File: config.mk
export PLATFORM = asap7
export DESIGN_NAME = ysyx_22040365_wbu_flat
export DESIGN_NICKNAME = d
export VERILOG_FILES = /design/src/rtl/ysyx_22040365_wbu_if.sv /design/src/rtl/ysyx_22040365_wbu.sv /design/src/flat_wrapper.sv
export SDC_FILE = /design/constraint.sdc
export NUM_CORES = 1
export LEC_CHECK = 0
export BUFFER_PORTS_ARGS = -buffer_cell BUFx2_ASAP7_75t_R
export CORE_AREA = 1 1 11.6 19.6
export CORNER = TC
export DETAILED_ROUTE_END_ITERATION = 8
export DIE_AREA = 0 0 12.6 20.6
export PLACE_DENSITY = 0.87
export SETUP_SLACK_MARGIN = 15.0
export SYNTH_ARGS = -nofsm -noshare
export SYNTH_HDL_FRONTEND = slang
export SYNTH_SLANG_ARGS = --single-unit
File: constraint.sdc
# times in ps, capacitances in fF
create_clock -name clk -period 370 [get_ports clk]
set_input_delay 92.5 -clock clk [delete_from_list [all_inputs] [get_ports clk]]
set_output_delay 92.5 -clock clk [all_outputs]
set_load 0.5 [all_outputs]
File: src/rtl/ysyx_22040365_wbu_if.sv
// Writeback unit bus: retiring-instruction handshake, load-data return and
// register-file write port, bundled so the upstream side and the WBU share one view.
interface ysyx_22040365_wbu_if #(
  parameter int ADDR_WIDTH = 5,
  parameter int DATA_WIDTH = 64
);
  logic                  in_valid;
  logic                  in_ready;
  logic [ADDR_WIDTH-1:0] in_rd;
  logic                  in_rd_wen;
  logic                  in_is_load;
  logic [2:0]            in_funct3;
  logic [2:0]            in_addr_lo;
  logic [DATA_WIDTH-1:0] in_result;
  logic                  mem_rvalid;
  logic [DATA_WIDTH-1:0] mem_rdata;
  logic                  rf_wen;
  logic [ADDR_WIDTH-1:0] rf_waddr;
  logic [DATA_WIDTH-1:0] rf_wdata;
  logic                  commit_valid;
  logic                  err;

  // Upstream pipeline / memory side.
  modport master (
    output in_valid, in_rd, in_rd_wen, in_is_load, in_funct3, in_addr_lo, in_result,
    output mem_rvalid, mem_rdata,
    input  in_ready, rf_wen, rf_waddr, rf_wdata, commit_valid, err
  );

  // Writeback unit side.
  modport slave (
    input  in_valid, in_rd, in_rd_wen, in_is_load, in_funct3, in_addr_lo, in_result,
    input  mem_rvalid, mem_rdata,
    output in_ready, rf_wen, rf_waddr, rf_wdata, commit_valid, err
  );
endinterface

File: src/rtl/ysyx_22040365_wbu.sv
// Writeback unit: retires one instruction at a time, waits for and extends load data,
// and drives the register-file write port plus a one-cycle commit pulse.
module ysyx_22040365_wbu #(
  parameter int ADDR_WIDTH = 5,
  parameter int DATA_WIDTH = 64,
  parameter int TIMEOUT    = 255
) (
  input  logic                    clk,
  input  logic                    rst,
  ysyx_22040365_wbu_if.slave      bus
);

  typedef enum logic [1:0] {
    IDLE,
    WAIT_MEM,
    WRITE
  } state_e;

  // Last WAIT_MEM count before the load is abandoned; reaching TIMEOUT means giving up.
  localparam logic [7:0] CNT_LAST = 8'(TIMEOUT - 1);

  state_e                state_q, state_d;
  logic                  accept;
  logic                  rvalid_hit;
  logic                  timeout_hit;
  logic                  enter_write;

  logic [ADDR_WIDTH-1:0] rd_q;
  logic                  rd_wen_q;
  logic [2:0]            funct3_q;
  logic [2:0]            addr_lo_q;
  logic [7:0]            cnt_q;

  logic [DATA_WIDTH-1:0] lane;
  logic [DATA_WIDTH-1:0] load_data;
  logic                  load_bad;

  logic                  wen_d;
  logic [ADDR_WIDTH-1:0] waddr_d;
  logic [DATA_WIDTH-1:0] wdata_d;
  logic                  err_set;

  logic                  rf_wen_q;
  logic [ADDR_WIDTH-1:0] rf_waddr_q;
  logic [DATA_WIDTH-1:0] rf_wdata_q;
  logic                  commit_q;
  logic                  err_q;

  assign bus.in_ready = (state_q != WAIT_MEM);
  assign accept       = bus.in_valid && (state_q != WAIT_MEM);
  assign rvalid_hit   = (state_q == WAIT_MEM) && bus.mem_rvalid;
  // Data arriving on the final count wins over the timeout.
  assign timeout_hit  = (state_q == WAIT_MEM) && !bus.mem_rvalid && (cnt_q == CNT_LAST);
  assign enter_write  = (state_d == WRITE);

  // NOTE: sequential state uses non-blocking assignments so every flop samples
  // pre-edge values regardless of process ordering.
  always_ff @(posedge clk) begin
    if (!rst) state_q <= IDLE;
    else      state_q <= state_d;
  end

  // NOTE: every combinational output gets a default first so no path leaves it
  // unassigned, which would otherwise infer a latch.
  always_comb begin
    state_d = state_q;
    case (state_q)
      IDLE, WRITE: begin
        if (accept) state_d = bus.in_is_load ? WAIT_MEM : WRITE;
        else        state_d = IDLE;
      end
      WAIT_MEM: if (rvalid_hit || timeout_hit) state_d = WRITE;
      default:  state_d = IDLE;
    endcase
  end

  // Load extraction: shift the addressed byte into lane 0, then size and extend.
  always_comb begin
    lane      = bus.mem_rdata >> {addr_lo_q, 3'b000};
    load_data = '0;
    load_bad  = 1'b0;
    case (funct3_q)
      3'b000:  load_data = {{(DATA_WIDTH-8){lane[7]}},   lane[7:0]};
      3'b001:  load_data = {{(DATA_WIDTH-16){lane[15]}}, lane[15:0]};
      3'b010:  load_data = {{(DATA_WIDTH-32){lane[31]}}, lane[31:0]};
      3'b011:  load_data = lane;
      3'b100:  load_data = {{(DATA_WIDTH-8){1'b0}},      lane[7:0]};
      3'b101:  load_data = {{(DATA_WIDTH-16){1'b0}},     lane[15:0]};
      3'b110:  load_data = {{(DATA_WIDTH-32){1'b0}},     lane[31:0]};
      default: load_bad  = 1'b1;
    endcase
  end

  // Values loaded into the write-port registers on the edge that enters WRITE.
  // Outside WAIT_MEM the only way into WRITE is a non-load accepted this cycle.
  always_comb begin
    wen_d   = 1'b0;
    waddr_d = rd_q;
    wdata_d = '0;
    err_set = 1'b0;
    if (state_q == WAIT_MEM) begin
      wen_d = rd_wen_q && (rd_q != '0);
      if (rvalid_hit) begin
        wdata_d = load_data;
        err_set = load_bad;
      end else if (timeout_hit) begin
        err_set = 1'b1;
      end
    end else begin
      wen_d   = bus.in_rd_wen && (bus.in_rd != '0);
      waddr_d = bus.in_rd;
      wdata_d = bus.in_result;
      err_set = bus.mem_rvalid;
    end
  end

  // NOTE: the latched instruction fields carry no reset; they are only read after
  // an accept has loaded them, so resetting them would add wiring with no effect.
  always_ff @(posedge clk) begin
    if (accept) begin
      rd_q      <= bus.in_rd;
      rd_wen_q  <= bus.in_rd_wen;
      funct3_q  <= bus.in_funct3;
      addr_lo_q <= bus.in_addr_lo;
    end
  end

  always_ff @(posedge clk) begin
    if (!rst) begin
      rf_wen_q   <= 1'b0;
      rf_waddr_q <= '0;
      rf_wdata_q <= '0;
      commit_q   <= 1'b0;
      err_q      <= 1'b0;
      cnt_q      <= '0;
    end else begin
      commit_q <= enter_write;
      rf_wen_q <= enter_write && wen_d;
      if (enter_write) begin
        rf_waddr_q <= waddr_d;
        rf_wdata_q <= wdata_d;
      end
      if (err_set) err_q <= 1'b1;
      if (accept)                     cnt_q <= '0;
      else if (state_q == WAIT_MEM)   cnt_q <= cnt_q + 8'd1;
    end
  end

  assign bus.rf_wen       = rf_wen_q;
  assign bus.rf_waddr     = rf_waddr_q;
  assign bus.rf_wdata     = rf_wdata_q;
  assign bus.commit_valid = commit_q;
  assign bus.err          = err_q;

endmodule

File: src/flat_wrapper.sv
// flat-port wrapper written by rule: the top's interface ports become plain ports
module ysyx_22040365_wbu_flat 
#(
  parameter int ADDR_WIDTH = 5,
  parameter int DATA_WIDTH = 64,
  parameter int TIMEOUT    = 255
)
  (clk, rst, bus_in_valid, bus_in_rd, bus_in_rd_wen, bus_in_is_load, bus_in_funct3, bus_in_addr_lo, bus_in_result, bus_mem_rvalid, bus_mem_rdata, bus_in_ready, bus_rf_wen, bus_rf_waddr, bus_rf_wdata, bus_commit_valid, bus_err);
  ysyx_22040365_wbu_if #(.ADDR_WIDTH(ADDR_WIDTH), .DATA_WIDTH(DATA_WIDTH)) bus_i ();
  input  logic clk;
  input  logic rst;
  input wire logic [$bits(bus_i.in_valid)-1:0] bus_in_valid;
  input wire logic [$bits(bus_i.in_rd)-1:0] bus_in_rd;
  input wire logic [$bits(bus_i.in_rd_wen)-1:0] bus_in_rd_wen;
  input wire logic [$bits(bus_i.in_is_load)-1:0] bus_in_is_load;
  input wire logic [$bits(bus_i.in_funct3)-1:0] bus_in_funct3;
  input wire logic [$bits(bus_i.in_addr_lo)-1:0] bus_in_addr_lo;
  input wire logic [$bits(bus_i.in_result)-1:0] bus_in_result;
  input wire logic [$bits(bus_i.mem_rvalid)-1:0] bus_mem_rvalid;
  input wire logic [$bits(bus_i.mem_rdata)-1:0] bus_mem_rdata;
  output wire logic [$bits(bus_i.in_ready)-1:0] bus_in_ready;
  output wire logic [$bits(bus_i.rf_wen)-1:0] bus_rf_wen;
  output wire logic [$bits(bus_i.rf_waddr)-1:0] bus_rf_waddr;
  output wire logic [$bits(bus_i.rf_wdata)-1:0] bus_rf_wdata;
  output wire logic [$bits(bus_i.commit_valid)-1:0] bus_commit_valid;
  output wire logic [$bits(bus_i.err)-1:0] bus_err;
  assign bus_i.in_valid = bus_in_valid;
  assign bus_i.in_rd = bus_in_rd;
  assign bus_i.in_rd_wen = bus_in_rd_wen;
  assign bus_i.in_is_load = bus_in_is_load;
  assign bus_i.in_funct3 = bus_in_funct3;
  assign bus_i.in_addr_lo = bus_in_addr_lo;
  assign bus_i.in_result = bus_in_result;
  assign bus_i.mem_rvalid = bus_mem_rvalid;
  assign bus_i.mem_rdata = bus_mem_rdata;
  assign bus_in_ready = bus_i.in_ready;
  assign bus_rf_wen = bus_i.rf_wen;
  assign bus_rf_waddr = bus_i.rf_waddr;
  assign bus_rf_wdata = bus_i.rf_wdata;
  assign bus_commit_valid = bus_i.commit_valid;
  assign bus_err = bus_i.err;
  ysyx_22040365_wbu #(.ADDR_WIDTH(ADDR_WIDTH), .DATA_WIDTH(DATA_WIDTH), .TIMEOUT(TIMEOUT)) u_core (.clk(clk), .rst(rst), .bus(bus_i));
endmodule
File: asap7_excerpts/config.mk
# Excerpt of asap7/config.mk
# A value set with ?= is a default, which the design's own settings replace.
export DONT_USE_CELLS          = *x1p*_ASAP7* *xp*_ASAP7*
export DONT_USE_CELLS          += SDF* ICG*
export PLACE_DENSITY ?= 0.60
export MIN_ROUTING_LAYER       ?= M2
export MIN_CLK_ROUTING_LAYER   ?= M4
export MAX_ROUTING_LAYER       ?= M7
File: asap7_excerpts/tech.lef
# Excerpt of asap7/lef/asap7_tech_1x_201209.lef
LAYER M2
  TYPE ROUTING ;
  DIRECTION HORIZONTAL ;
  WIDTH 0.018 ;
  PITCH 0.045 0.036 ;
END M2
LAYER M3
  TYPE ROUTING ;
  DIRECTION VERTICAL ;
  PITCH 0.036 ;
  WIDTH 0.018 ;
END M3
LAYER M4
  TYPE ROUTING ;
  DIRECTION HORIZONTAL ;
  PITCH 0.048 ;
  WIDTH 0.024 ;
END M4
LAYER M5
  TYPE ROUTING ;
  DIRECTION VERTICAL ;
  PITCH 0.048 ;
  WIDTH 0.024 ;
END M5
LAYER M6
  TYPE ROUTING ;
  DIRECTION HORIZONTAL ;
  PITCH 0.064 ;
  WIDTH 0.032 ;
END M6
LAYER M7
  TYPE ROUTING ;
  DIRECTION VERTICAL ;
  PITCH 0.064 ;
  WIDTH 0.032 ;
  TYPE ROUTING ;
  DIRECTION VERTICAL ;
END M7
# Excerpt of asap7/lef/asap7sc7p5t_28_R_1x_220121a.lef
SITE asap7sc7p5t
  CLASS CORE ;
  SIZE 0.054 BY 0.270 ;
END asap7sc7p5t
File: asap7_excerpts/setRC.tcl
# Excerpt of asap7/setRC.tcl
# Resistance in kohm and capacitance in fF, per um of wire. Final timing uses extracted values instead.
set_layer_rc -layer M2 -resistance 4.62311E-02 -capacitance 1.84542E-01
set_layer_rc -layer M3 -resistance 3.63251E-02 -capacitance 1.53955E-01
set_layer_rc -layer M4 -resistance 2.03083E-02 -capacitance 1.89434E-01
set_layer_rc -layer M5 -resistance 1.93005E-02 -capacitance 1.71593E-01
set_layer_rc -layer M6 -resistance 1.18619E-02 -capacitance 1.76146E-01
set_layer_rc -layer M7 -resistance 1.25311E-02 -capacitance 1.47030E-01
set_wire_rc -signal -resistance 3.23151E-02 -capacitance 1.73323E-01
set_wire_rc -clock -resistance 5.13971E-02 -capacitance 1.44549E-01
File: asap7_excerpts/cells.lib
/* Parts of the Liberty data used for synthesis and timing (excerpt, values as in the source). It
   holds, for a selection of cell families, the type with the most instances after synthesis of run
   1. It also covers part of the worst setup path after layout of run 1. Some of that path's arcs
   have their delay table, with only the index points near the path's slews and loads. Where several
   tables fit an arc's edges, the slowest sets its delay; tables that set no delay on this path are
   left out. Further tables are examples, with their first few index points only. Units and nominal
   conditions, the same in each file, are given once. Everything else is left out. */
/* asap7/lib/NLDM/asap7sc7p5t_AO_RVT_TT_nldm_211120.lib.gz */
library (asap7sc7p5t_AO_RVT_TT_nldm_211120) {
  delay_model : table_lookup;
  capacitive_load_unit (1,ff);
  leakage_power_unit : "1pW";
  time_unit : "1ps";
  voltage_unit : "1V";
  nom_temperature : 25;
  nom_voltage : 0.7;
  operating_conditions (PVT_0P7V_25C) {
    process : 1;
    temperature : 25;
    voltage : 0.7;
  }
  lu_table_template (delay_template_7x7_x1) {
    variable_1 : input_net_transition;
    variable_2 : total_output_net_capacitance;
  }
  cell (AO21x1_ASAP7_75t_R) {
    area : 0.08748;
    leakage_power () {
      value : 121.333;
    }
    pin (Y) {
      direction : output;
      function : "(A1 * A2) + (B)";
      max_capacitance : 46.08;
    }
    pin (A1) {
      direction : input;
      capacitance : 0.556025;
    }
    pin (A2) {
      direction : input;
      capacitance : 0.57002;
    }
    pin (B) {
      direction : input;
      capacitance : 0.570737;
    }
  }
  cell (AO221x1_ASAP7_75t_R) {
    area : 0.1458;
    pin (Y) {
      direction : output;
      function : "(A1 * A2) + (B1 * B2) + (C)";
      max_capacitance : 46.08;
      timing () {
        related_pin : "B1";
        timing_sense : positive_unate;
        timing_type : combinational;
        when : "(A1 * !A2 * B2 * !C)";
        cell_fall (delay_template_7x7_x1) {
          index_1 ("20, 40, 80");
          index_2 ("0.72, 1.44");
          values ( \
            "30.8034, 34.3809", \
            "36.5942, 40.2273", \
            "44.5394, 48.2305" \
          );
        }
      }
    }
    pin (A1) {
      direction : input;
      capacitance : 0.47191;
    }
    pin (A2) {
      direction : input;
      capacitance : 0.437606;
    }
    pin (B1) {
      direction : input;
      capacitance : 0.517836;
    }
    pin (B2) {
      direction : input;
      capacitance : 0.484954;
    }
    pin (C) {
      direction : input;
      capacitance : 0.481658;
    }
  }
}
/* asap7/lib/NLDM/asap7sc7p5t_INVBUF_RVT_TT_nldm_220122.lib.gz */
library (asap7sc7p5t_INVBUF_RVT_TT_nldm_211120) {
  lu_table_template (delay_template_7x7_x1) {
    variable_1 : input_net_transition;
    variable_2 : total_output_net_capacitance;
  }
  cell (BUFx2_ASAP7_75t_R) {
    area : 0.0729;
    leakage_power () {
      value : 136.426;
    }
    pin (Y) {
      direction : output;
      function : "A";
      max_capacitance : 92.16;
    }
    pin (A) {
      direction : input;
      capacitance : 0.534279;
    }
  }
  cell (BUFx6f_ASAP7_75t_R) {
    area : 0.1458;
    pin (Y) {
      direction : output;
      function : "A";
      max_capacitance : 184.32;
      timing () {
        related_pin : "A";
        timing_sense : positive_unate;
        timing_type : combinational;
        cell_fall (delay_template_7x7_x1) {
          index_1 ("20, 40, 80");
          index_2 ("46.08, 92.16");
          values ( \
            "46.7578, 72.028", \
            "53.0502, 78.4474", \
            "61.9839, 87.2891" \
          );
        }
      }
    }
    pin (A) {
      direction : input;
      capacitance : 1.20287;
    }
  }
  cell (INVx1_ASAP7_75t_R) {
    area : 0.04374;
    leakage_power () {
      value : 51.1588;
    }
    pin (Y) {
      direction : output;
      function : "!A";
      max_capacitance : 46.08;
    }
    pin (A) {
      direction : input;
      capacitance : 0.619928;
    }
  }
}
/* asap7/lib/NLDM/asap7sc7p5t_OA_RVT_TT_nldm_211120.lib.gz */
library (asap7sc7p5t_OA_RVT_TT_nldm_211120) {
  lu_table_template (delay_template_7x7_x1) {
    variable_1 : input_net_transition;
    variable_2 : total_output_net_capacitance;
  }
  cell (OA211x2_ASAP7_75t_R) {
    area : 0.11664;
    leakage_power () {
      value : 158.446;
    }
    pin (Y) {
      direction : output;
      function : "(A1 * B * C) + (A2 * B * C)";
      max_capacitance : 92.16;
      timing () {
        related_pin : "B";
        timing_sense : positive_unate;
        timing_type : combinational;
        when : "(A1 * A2 * C)";
        cell_fall (delay_template_7x7_x1) {
          index_1 ("5, 10, 20");
          index_2 ("1.44, 2.88");
          values ( \
            "35.09, 39.0991", \
            "36.8354, 40.8781", \
            "40.1358, 44.159" \
          );
        }
      }
    }
    pin (A1) {
      direction : input;
      capacitance : 0.488092;
    }
    pin (A2) {
      direction : input;
      capacitance : 0.516908;
    }
    pin (B) {
      direction : input;
      capacitance : 0.393812;
    }
    pin (C) {
      direction : input;
      capacitance : 0.404454;
    }
  }
}
/* asap7/lib/NLDM/asap7sc7p5t_SEQ_RVT_TT_nldm_220123.lib */
library (asap7sc7p5t_SEQ_RVT_TT_nldm_220123) {
  power_lut_template (passive_power_template_7x1) {
    variable_1 : input_transition_time;
  }
  cell (DFFHQNx1_ASAP7_75t_R) {
    area : 0.2916;
    leakage_power () {
      value : 229.737;
    }
    pin (QN) {
      direction : output;
      function : "IQN";
      max_capacitance : 46.08;
    }
    pin (CLK) {
      direction : input;
      capacitance : 0.474736;
      internal_power () {
        when : "(!D * !QN)";
        fall_power (passive_power_template_7x1) {
          index_1 ("5, 10");
          values ( \
            "0.573837, 0.570405" \
          );
        }
      }
    }
    pin (D) {
      direction : input;
      capacitance : 0.558822;
    }
    ff (IQN,IQNN) {
      clocked_on : "CLK";
      next_state : "!D";
    }
  }
}
/* asap7/lib/NLDM/asap7sc7p5t_SIMPLE_RVT_TT_nldm_211120.lib.gz */
library (asap7sc7p5t_SIMPLE_RVT_TT_nldm_211120) {
  lu_table_template (delay_template_7x7_x1) {
    variable_1 : input_net_transition;
    variable_2 : total_output_net_capacitance;
  }
  cell (AND2x2_ASAP7_75t_R) {
    area : 0.08748;
    pin (Y) {
      direction : output;
      function : "(A * B)";
      max_capacitance : 92.16;
      timing () {
        related_pin : "A";
        timing_sense : positive_unate;
        timing_type : combinational;
        cell_fall (delay_template_7x7_x1) {
          index_1 ("40, 80, 160");
          index_2 ("1.44, 2.88");
          values ( \
            "32.0602, 35.2617", \
            "42.0096, 45.4473", \
            "56.0245, 59.8294" \
          );
        }
      }
    }
    pin (A) {
      direction : input;
      capacitance : 0.483326;
    }
    pin (B) {
      direction : input;
      capacitance : 0.526322;
    }
  }
}
[Word level (Yosys, flattened, before mapping)]
Cells that the tools add are included.
Word-level totals
  bits of input ports: 145
  logic and storage cells: 54
  output and inout bits: 73
  register bits: 94
Cells by class
  $add $sub $neg: 1
  reduce and logical (&&, ||, !) cells: 16
  muxes and demuxes: 13
  bitwise gates (word level): 1
  eq/ne operators: 11
  shift operators: 1
Operators by type and width (number)
  64-bit case mux with 7 select lines: 1
  64-bit two-way mux: 2
  64-bit by 6-bit right shift with 64-bit output: 1
  5-bit nonzero test: 2
  3-bit == test (second input constant): 3
  8-bit by 1-bit adder with 8-bit output (second input constant): 1
  8-bit == test (second input constant): 1
  1-bit logical AND: 7
  7-bit OR reduction: 1
  3-bit by 2-bit == test with 1-bit output (second input constant): 2
  2-bit two-way mux: 3
  1-bit two-way mux: 5
  5-bit two-way mux: 1
  2-bit == test (second input constant): 2
  2-bit case mux with 2 select lines: 1
  2-bit OR reduction: 2
  3-bit by 1-bit == test with 1-bit output (second input constant): 1
  3-bit zero test: 1
  2-bit by 1-bit == test with 1-bit output (second input constant): 1
  2-bit zero test: 1
  2-bit by 1-bit != test with 1-bit output (second input constant): 1
  1-bit zero test: 1
  1-bit logical OR: 1
  1-bit inverter: 1

[Logic depth before layout (Yosys ltp)]
Gate-level depths: netlist of run 1.
  word-level depth: 8
  mapped depth: 9
  mapped depth without buffers: 7

[Worst setup path after synthesis of run 1]
Ideal clock, no wire load.
  path kind: input to register
  from: input bus_in_valid
  to: register u_core.rf_wdata_q[54] (netlist: u_core.bus.rf_wdata[54])
  stages: 8
  arrival time: 334.5 ps
  setup time: 6.8 ps
  path buffers: 4
  path slack: 28.8 ps
  required time: 363.2 ps
  path through: BUFx3 -> AND3x1 -> BUFx2 -> AOI211x1 -> BUFx3 -> OR4x2 -> BUFx6f -> OA211x2
Between the ends
  cells in the longest elaborated chain, start to end: 4
RTL lines
  from (decl): line flat_wrapper.sv:12  | input wire logic [$bits(bus_i.in_valid)-1:0] bus_in_valid;
  1-bit logical AND: line ysyx_22040365_wbu.sv:50  | assign accept = bus.in_valid && (state_q != WAIT_MEM);
  2-bit two-way mux: line ysyx_22040365_wbu.sv:69  | if (accept) state_d = bus.in_is_load ? WAIT_MEM : WRITE;
  2-bit case mux with 2 select lines: line ysyx_22040365_wbu.sv:67  | case (state_q)
  2-bit == test: line ysyx_22040365_wbu.sv:54  | assign enter_write = (state_d == WRITE);
  to (signal assigned): line ysyx_22040365_wbu.sv:141  | rf_wdata_q <= wdata_d;
  to (decl): line ysyx_22040365_wbu.sv:45  | logic [DATA_WIDTH-1:0] rf_wdata_q;
Every way passes these cells.
A chain may end at the register's enable or synchronous reset.

[Final worst setup path of run 1]
  from: register u_core.addr_lo_q[0]
  to: register u_core.rf_wdata_q[9] (netlist: u_core.bus.rf_wdata[9])
Between the ends
  cells in the longest elaborated chain, start to end: 4
RTL lines
  from (decl): line ysyx_22040365_wbu.sv:31  | logic [2:0] addr_lo_q;
  from (signal assigned): line ysyx_22040365_wbu.sv:124  | addr_lo_q <= bus.in_addr_lo;
  64-bit by 6-bit right shift with 64-bit output: line ysyx_22040365_wbu.sv:79  | lane = bus.mem_rdata >> {addr_lo_q, 3'b000};
  64-bit case mux with 7 select lines: line ysyx_22040365_wbu.sv:82  | case (funct3_q)
  64-bit two-way mux: line ysyx_22040365_wbu.sv:103  | if (rvalid_hit) begin
  64-bit two-way mux: line ysyx_22040365_wbu.sv:101  | if (state_q == WAIT_MEM) begin
Every way passes these cells.

[Use of the excerpt's cells after synthesis of run 1]
Instances and area
  AO21x1: number 123, total area 10.760 µm²
  INVx1: number 110, total area 4.811 µm²
  OA211x2: number 104, total area 12.131 µm²
  DFFHQNx1: number 93, total area 27.119 µm²
  BUFx2: number 78, total area 5.686 µm²
  AND2x2: number 45, total area 3.937 µm²
  BUFx6f: number 6, total area 0.875 µm²
  AO221x1: number 5, total area 0.729 µm²
  other types (23): number 349, total area 38.433 µm²
  all cells: number 913, total area 104.480 µm²

[Cell delays on the worst setup path of the routed design of run 1]
With extracted wires. A load is pins plus wire; the timer also models wire resistance, so a delay can differ from the table's value at that load.
Launch
  path kind: register to register
  launch clock arrival: 67.2 ps
Arc by arc
  DFFHQNx3: timing arc CLK -> QN, edge in and out rise -> fall, wire delay to the input 0.0 ps, slew at the input 29.0 ps, fanout 9, load 6.10 fF, cell delay 86.6 ps, output arrival 153.8 ps
  BUFx6f: timing arc A -> Y, edge in and out fall -> fall, wire delay to the input 0.2 ps, slew at the input 41.0 ps, fanout 76, load 59.09 fF, cell delay 50.5 ps, output arrival 204.6 ps
  AND2x2: timing arc A -> Y, edge in and out fall -> fall, wire delay to the input 17.6 ps, slew at the input 98.1 ps, fanout 1, load 0.65 fF, cell delay 43.2 ps, output arrival 265.5 ps
  AO21x1: timing arc B -> Y, edge in and out fall -> fall, wire delay to the input 0.0 ps, slew at the input 10.8 ps, fanout 3, load 2.49 fF, cell delay 28.9 ps, output arrival 294.4 ps
  AO221x1: timing arc B1 -> Y, edge in and out fall -> fall, wire delay to the input 0.6 ps, slew at the input 23.2 ps, fanout 1, load 0.74 fF, cell delay 31.8 ps, output arrival 326.8 ps
  OA211x2: timing arc B -> Y, edge in and out fall -> fall, wire delay to the input 0.1 ps, slew at the input 13.6 ps, fanout 1, load 1.70 fF, cell delay 38.7 ps, output arrival 365.6 ps
  OA21x2: timing arc A2 -> Y, edge in and out fall -> fall, wire delay to the input 0.3 ps, slew at the input 16.4 ps, fanout 1, load 1.25 fF, cell delay 26.6 ps, output arrival 392.5 ps
  AO21x1: timing arc B -> Y, edge in and out fall -> fall, wire delay to the input 0.2 ps, slew at the input 10.6 ps, fanout 1, load 0.77 fF, cell delay 22.4 ps, output arrival 415.1 ps
End of the path
  arrival time: 415.1 ps
  required time: 432.6 ps
  path slack: 17.5 ps

==> impl_metrics.toml, run 1 <==
[global_route]
grt_pass1_wl_mm = 4.495
m3_usage_pct = 26.71
grt_util_m2_pct = 25.32
grt-busiest-layer = "M3"
grt_max_degree = 123
first_global_vias = 8942
gr-usage-all-layers_pct = 13.53
grtUsagem4_pct = 3.614
grt_overflow = 0

[sta]
max_clock_freq_ghz = 2.837
setup_viol = 0
finClkSkew_ps = 5.382
period_needed_ps = 352.5
fin_crit_sh_pct = 95.27
worstMarginPinSlew_ps = 216.2
whs_ps = 41.91
hold_viol = 0
relSlewSlack_pct = 32.45
drv_slew = 0
setup-tns-final_ps = 0
rsz0062_at_grt = "no"

[yosys]
synth_area_per_cell_um2 = 0.1144
yosysSeqAreaShare_pct = 25.96
netlist_top_cells_area = "DFFHQNx1, OA211x2, AO21x1"
synth.cell_area_um2 = 104.5
syn_nets = 1058
synth_cell_type_count = 31
ys.flop_type = "DFFHQNx1"
yosys.area.top_type = "DFFHQNx1"
yosysWarnings = 1
ys_ff_latch = 93
synth_top_area_share_pct = 25.96
async_flop_share_pct = 0
syn_inst = 913

[cells_and_area]
antenna_cells = 0
num-fill-cells = 1066
multiInputGateArea_um2 = 65.73
final_cell_mix = "BUFx2, AO21x1, INVx1"
register_area_um2 = 27.16
layout_commonest_cell = "BUFx2"
finish.net_count = 1233
drive_above_1_share_pct = 48.40
final_cell_area_um2 = 123.6
area_growth_syn_to_layout_pct = 18.34

[floorplanning]
initial_utilization_pct = 54.04
dieWidth_um = 12.60
die_area_um2 = 259.6
placement_rows = 68
num_io_pins = 218
chipHeight_um = 20.60
fp.coreArea_um2 = 193.3

[power_and_ir_drop]
vdd_drop_max_v = 0.003672
leakagePower_nw = 105.1
p_int_mw = 0.6425
seqPwrFrac_pct = 36.1
power_switching_mw = 0.3116
pwr-share-clk_pct = 23.1
power_density_nw_per_um2 = 7718
pwr-share-comb_pct = 40.7
p_sw_share_pct = 32.65

[hold_path]
hold_path.class = "input port to register"

[clocking]
clockBufferDepth = 2
numCtsBuffers = 9
clock-sinks = 93
cts_hold_buf = 0
clockRootBuffer = "BUFx4"
clkSlewWorstSetupHoldPaths_ps = 30
cts_tree = "done"
clock_latency_ps = 68
htree_levels = 3

[route]
wl_m3_mm = 1.436
wirelength_mm = 3.000
ant_nets = 0
via_per_inst = 7.880
dr.pass1.iters = 4
drc = 0
drtIter0Drc = 279
vias = 9684
wl_per_cell_um = 2.441
wl_m4_um = 317
drt-m2-wl_um = 872

[critical_path]
cp.arrival_ps = 415
cp_data_required_time_ps = 433
worstSetupEndpointType = "register"
crit_fanout = 76
crit_type = "register to register"
start_kind = "register"

[placement]
gp_congestion = 0.6372
numPortBuffers = 217
dp_hpwl_mm = 2.356
place_area_um2 = 121.1

[outcome]
status = "complete, no violations"

[job]
max_cap_violations = 0
## synth_stat cells, types with 2 or more instances
| library cell | n |
|---|---|
| AO21x1 | 123 |
| INVx1 | 110 |
| OA211x2 | 104 |
| DFFHQNx1 | 93 |
| BUFx2 | 78 |
| NAND2x1 | 50 |
| OA21x2 | 48 |
| AND2x2 | 45 |
| AO22x1 | 43 |
| OA22x2 | 42 |
| AND3x1 | 31 |
| AO32x1 | 21 |
| OR3x1 | 21 |
| AOI21x1 | 18 |
| NOR2x1 | 17 |
| OAI21x1 | 17 |
| OR2x2 | 13 |
| AND4x1 | 8 |
| BUFx6f | 6 |
| AO221x1 | 5 |
| AOI211x1 | 5 |
| BUFx3 | 3 |
| OR4x1 | 2 |
| OR5x1 | 2 |
| XNOR2x2 | 2 |
## what timing repair did
item	CTS	global route
endpoints found under the setup margin	1	11
gates resized for setup	2	1
pin swaps	0	1
setup buffers	1	0
## power groups by stage
stage,clock network (mW),logic [mW],registers (mW)
finish,0.221,0.389,0.345
detailed placement,0,0.384,0.358
global route,0.228,0.403,0.346
global placement,0,0.381,0.357
CTS,0.220,0.386,0.345
floorplan,0,0.297,0.355
## cells by family after synthesis
group                  Yosys count  synth area share (%)
AO/OA/AOI/OAI                  427                 45.87
XOR/XNOR                         3                0.4605
buffers and inverters          198                 11.19
flip-flops                      93                 25.96
AND/OR/NAND/NOR                192                 16.52
## flip-flops by register name, indices dropped and copies added (netlist names)
register             count
u_core.rd_q              5
u_core.funct3_q          3
u_core.bus.err           1
u_core.rd_wen_q          1
u_core.state_q           2
u_core.bus.rf_wdata     64
u_core.cnt_q             8
u_core.bus.rf_wen        1
u_core.bus.rf_waddr      5
u_core.addr_lo_q         3
## worst paths after layout
path                                                to                 from  slack, ps  cells past startpoint
worst max-delay path            u_core.bus.rf_wdata[9]  u_core.addr_lo_q[0]         18                      7
worst max register to register  u_core.bus.rf_wdata[9]  u_core.addr_lo_q[0]         18                      7
worst min register to register         u_core.cnt_q[2]      u_core.cnt_q[2]         72                      2
worst min-delay path                u_core.funct3_q[2]     bus_in_funct3[2]         42                      2
## worst max-delay path: stages, from the launching register on
cell      delay [ps]
DFFHQNx3          87
BUFx6f            51
AND2x2            43
AO21x1            29
AO221x1           32
OA211x2           39
OA21x2            27
AO21x1            22
## metrics by stage
step	total power [mW]	cells	setup slack, ps	utilization [%]
after floorplan	0.6522	913	28.76	-
after global placement	0.7381	1212	30.17	62.64
after detailed placement	0.7418	1212	26.80	62.64
after CTS	0.9509	1229	18.58	63.92
after global routing	0.9776	1229	15.49	63.95
final	0.9542	1229	17.51	63.95
## routing by layer
metal / part of all wire, % / up-vias
M2: 29 / 4991
M1: - / 3654
M6: 0 / 2
M5: 12 / 2
M4: 11 / 213
M3: 48 / 822
M7: 0.33 / -
## cell type report
cell class,instances,area share (%)
multi-input combinational,622,53.16
sequential,93,21.97
timing repair buffer,251,15.86
inverter,111,3.962
tap,136,3.208
clock buffer,14,1.663
clock inverter,2,0.1769
Power figures use the tool's default switching activity.
==> run 2: changes to the inputs <==
==> constraint.sdc (replaced) <==
# times in ps, capacitances in fF
create_clock -name clk -period 370 [get_ports clk]
set_input_delay 92.5 -clock clk [delete_from_list [all_inputs] [get_ports clk]]
set_output_delay 92.5 -clock clk [all_outputs]
set_load 2 [all_outputs]
==> run 2 against run 1 <==
  * Final cell count hardly changed
  * Die area stayed put
  * Utilization is 0.23 points higher
  * Cell area is 0.37% higher
  * Routed wire length is 1.5% higher
  * Via count is 1.1% higher
  * Critical path type unchanged
  * Largest power group unchanged
==> impl_metrics.toml, run 2 (synthesis gave the netlist of run 1 again) <==
[outcome]
status = "complete, no violations"

[clocking]
clock_latency_ps = 68
clkSlewWorstSetupHoldPaths_ps = 30
numCtsBuffers = 9
clock-sinks = 93
htree_levels = 3
cts_hold_buf = 0
clockRootBuffer = "BUFx4"
clockBufferDepth = 2
cts_tree = "done"

[critical_path]
start_kind = "register"
cp.arrival_ps = 418
worstSetupEndpointType = "register"
crit_fanout = 76
cp_data_required_time_ps = 435
crit_type = "register to register"

[sta]
fin_crit_sh_pct = 95.57
finClkSkew_ps = 4.738
setup_viol = 0
setup-tns-final_ps = 0
relSlewSlack_pct = 63.04
drv_slew = 0
max_clock_freq_ghz = 2.828
whs_ps = 41.28
hold_viol = 0
worstMarginPinSlew_ps = 118.3
fin_ws_ps = 16.38
rsz0062_at_grt = "yes"
period_needed_ps = 353.6

[route]
dr.pass1.iters = 4
drtIter0Drc = 225
ant_nets = 0
via_per_inst = 7.959
wl_per_cell_um = 2.476
wirelength_mm = 3.045
vias = 9789
drc = 0

[global_route]
gr-usage-all-layers_pct = 13.60
grt_max_degree = 77
grt_pass1_wl_mm = 4.517
first_global_vias = 8808
grt_overflow = 0

[floorplanning]
initial_utilization_pct = 54.04
dieWidth_um = 12.60
placement_rows = 68
num_io_pins = 218
die_area_um2 = 259.6
chipHeight_um = 20.60
fp.coreArea_um2 = 193.3

[cells_and_area]
final_cell_mix = "BUFx2, AO21x1, INVx1"
largest_reg_flops = 64
layout_commonest_cell = "BUFx2"
drive_above_1_share_pct = 48.54
area_growth_syn_to_layout_pct = 18.77
num-fill-cells = 1121
finish.net_count = 1234
antenna_cells = 0

[placement]
pre_cts_slack_ps = 18.54
gp_congestion = 0.6674
numPortBuffers = 217
dp_hpwl_mm = 2.343

[power_and_ir_drop]
vdd_drop_max_v = 0.003439
power_density_nw_per_um2 = 7585
leakagePower_nw = 106.4

[job]
max_cap_violations = 0

[hold_path]
hold_path.class = "input port to register"
run 2: critical path: stages (launching register included):
cell and delay, ps:
DFFHQNx3 88, BUFx6f 50, AND2x2 44, AO21x1 29, AO221x1 31, OA211x2 38
OA21x2 27, AO21x1 23
run 2: final cells by class:
class	instances	area (µm²)	area share, %
Multi-Input combinational cell	622	65.73	52.97
Sequential cell	93	27.16	21.89
Timing Repair Buffer	252	20.18	16.26
Inverter	111	4.957	3.995
Tap cell	136	3.966	3.196
Clock buffer	12	1.443	1.163
Clock inverter	4	0.6561	0.5287
run 2: final timing paths:
kind | start | end | depth (start not counted) | slack, ps
setup / recovery | u_core.addr_lo_q[0] | u_core.bus.rf_wdata[9] | 7 | 16
setup reg to reg | u_core.addr_lo_q[0] | u_core.bus.rf_wdata[9] | 7 | 16
hold reg to reg | u_core.rd_wen_q | u_core.rd_wen_q | 2 | 72
hold / removal | bus_in_funct3[2] | u_core.funct3_q[2] | 2 | 41
run 2: through the flow:
step                      cells  cell area [µm²]  total power, mW  util (%)
after floorplan             913            104.5           0.6642         -
after global placement     1208            120.6           0.7479     62.37
after global routing       1230            124.1           0.9637     64.19
after CTS                  1225            123.3           0.9346     63.76
after detailed placement   1208            120.6           0.7517     62.37
final                      1230            124.1           0.9412     64.19
run 2: what timing repair did:
item | 4_1_cts | 5_1_grt
gates cloned | 1 | 1
resized for setup | 5 | 6
setup endpoints to repair | 1 | 5
setup buffers | 0 | 4
run 2: power by group:
| part | internal, mW | total [mW] | switching [mW] | leakage, nW |
|---|---|---|---|---|
| Clock | 0.0791 | 0.192 | 0.113 | 2.38 |
| Sequential | 0.331 | 0.346 | 0.0146 | 21.1 |
| Combinational | 0.202 | 0.403 | 0.201 | 83.0 |
| Total | 0.612 | 0.941 | 0.329 | 106 |
run 2: layer usage:
| metal | wire [µm] | vias up | part of all wire (%) | track usage (%) |
|---|---|---|---|---|
| M1 | - | 3656 | - | - |
| M2 | 822 | 4970 | 27 | 25.98 |
| M3 | 1500 | 948 | 49 | 27.59 |
| M4 | 392 | 211 | 13 | 3.538 |
| M5 | 318 | 2 | 10 | 9.191 |
| M6 | 0 | 2 | 0 | 0 |
| M7 | 11 | - | 0.36 | 0.4296 |
==> run 3: changes to the inputs <==
--- a/config.mk
+++ b/config.mk
@@ -11,6 +11,7 @@
 export DETAILED_ROUTE_END_ITERATION = 8
 export DIE_AREA = 0 0 12.6 20.6
 export PLACE_DENSITY = 0.87
+export RECOVER_POWER = 100
 export SETUP_SLACK_MARGIN = 15.0
 export SYNTH_ARGS = -nofsm -noshare
 export SYNTH_HDL_FRONTEND = slang
==> run 3 against run 2 <==
  * Maximum frequency fell by 1.4%
  * Final cell count unchanged
  * Critical path depth did not move
  * Sequential cell count stayed put
  * Count of clock-buffer cells in the layout is the same
==> impl_metrics.toml, run 3 (synthesis gave the netlist of run 1 again) <==
[floorplanning]
dieWidth_um = 12.60
chipHeight_um = 20.60
num_io_pins = 218
placement_rows = 68
initial_utilization_pct = 54.04
fp.coreArea_um2 = 193.3
die_area_um2 = 259.6

[job]
max_cap_violations = 0

[cells_and_area]
largest_reg_flops = 64
final_cell_area_um2 = 123.2
finish.net_count = 1234
final_cell_mix = "BUFx2, AO21x1, INVx1"
layout_commonest_cell = "BUFx2"
utilization_pct = 63.74
drive_above_1_share_pct = 48.45
area_growth_syn_to_layout_pct = 17.95
num-fill-cells = 1124
antenna_cells = 0

[power_and_ir_drop]
vdd_drop_max_v = 0.003447
power_density_nw_per_um2 = 7625
leakagePower_nw = 104.4
power.total_mw = 0.9396

[route]
dr.pass1.iters = 4
drt-m2-wl_um = 840
vias = 9792
wirelength_mm = 3.058
ant_nets = 0
drtIter0Drc = 235
wl_m4_um = 381
via_per_inst = 7.961
wl_per_cell_um = 2.486
wl_m3_mm = 1.504
drc = 0

[hold_path]
hold_path.class = "input port to register"

[sta]
rsz0062_at_grt = "yes"
fin_ws_ps = 11.41
max_clock_freq_ghz = 2.789
relSlewSlack_pct = 55.25
period_needed_ps = 358.6
hold_viol = 0
setup_viol = 0
drv_slew = 0
fin_crit_sh_pct = 96.92
worstMarginPinSlew_ps = 143.2
setup-tns-final_ps = 0
finClkSkew_ps = 5.878

[critical_path]
cp_data_required_time_ps = 434
crit_type = "register to register"
worstSetupEndpointType = "register"
start_kind = "register"
cp.arrival_ps = 423
crit_fanout = 71

[clocking]
cts_hold_buf = 0
cts_tree = "done"
clockRootBuffer = "BUFx4"
clock_latency_ps = 69
clkSlewWorstSetupHoldPaths_ps = 31
htree_levels = 3
clockBufferDepth = 2
numCtsBuffers = 9
clock-sinks = 93

[global_route]
grt_pass1_wl_mm = 4.517
first_global_vias = 8808
gr-usage-all-layers_pct = 13.60
grt_max_degree = 77
grt_overflow = 0

[placement]
gp_congestion = 0.6674
dp_hpwl_mm = 2.343
numPortBuffers = 217
place_area_um2 = 120.6
pre_cts_slack_ps = 18.54

[outcome]
status = "complete, no violations"
run 3: power by group:
part	total, mW	leakage, nW	internal (mW)	switching, mW
registers	0.346	21.1	0.331	0.0144
clock network	0.193	2.38	0.0791	0.114
logic	0.401	80.9	0.200	0.201
run 3: worst max-delay path, cell delays in order, from the launching register on:
cell and delay [ps]:
DFFHQNx2 83, BUFx4 74, AND2x2 46, AO21x1 21, AO22x1 32, AO21x1 28, AO21x1 24, AO22x1 27
run 3: worst paths after layout:
| check | from | endpoint | slack (ps) | cells past startpoint |
|---|---|---|---|---|
| max | u_core.addr_lo_q[1] | u_core.bus.rf_wdata[8] | 11 | 7 |
| min | bus_in_funct3[2] | u_core.funct3_q[2] | 41 | 2 |
| max reg2reg | u_core.addr_lo_q[1] | u_core.bus.rf_wdata[8] | 11 | 7 |
| min reg2reg | u_core.rd_wen_q | u_core.rd_wen_q | 72 | 2 |
run 3: per-stage QoR:
stage	std cells	hold slack (ps)
floorplan	913	67.89
global placement	1208	70.93
detailed placement	1208	71.96
CTS	1225	40.39
global route	1230	38.52
finish	1230	41.20
run 3: what timing repair did:
| item | 4_1_cts | 5_1_grt |
|---|---|---|
| gates resized for setup | 5 | 6 |
| gates cloned | 1 | 1 |
| setup buffers | 0 | 4 |
| endpoints found under the setup margin | 1 | 5 |
run 3: layout make-up:
class | count | area, µm² | share of cell area [%]
sequential | 93 | 27.16 | 22.04
multi-input combinational | 622 | 65.49 | 53.15
tap | 136 | 3.966 | 3.218
clock inverter | 4 | 0.6561 | 0.5324
inverter | 111 | 4.957 | 4.023
timing repair buffer | 252 | 19.55 | 15.87
clock buffer | 12 | 1.443 | 1.171
run 3: layer usage:
| metal | track usage [%] | vias to the layer above | share of wire [%] |
|---|---|---|---|
| M1 | - | 3656 | - |
| M2 | 25.98 | 4996 | 27 |
| M3 | 27.59 | 913 | 49 |
| M4 | 3.538 | 223 | 12 |
| M5 | 9.191 | 2 | 10 |
| M6 | 0 | 2 | 0 |
| M7 | 0.4296 | - | 0.36 |
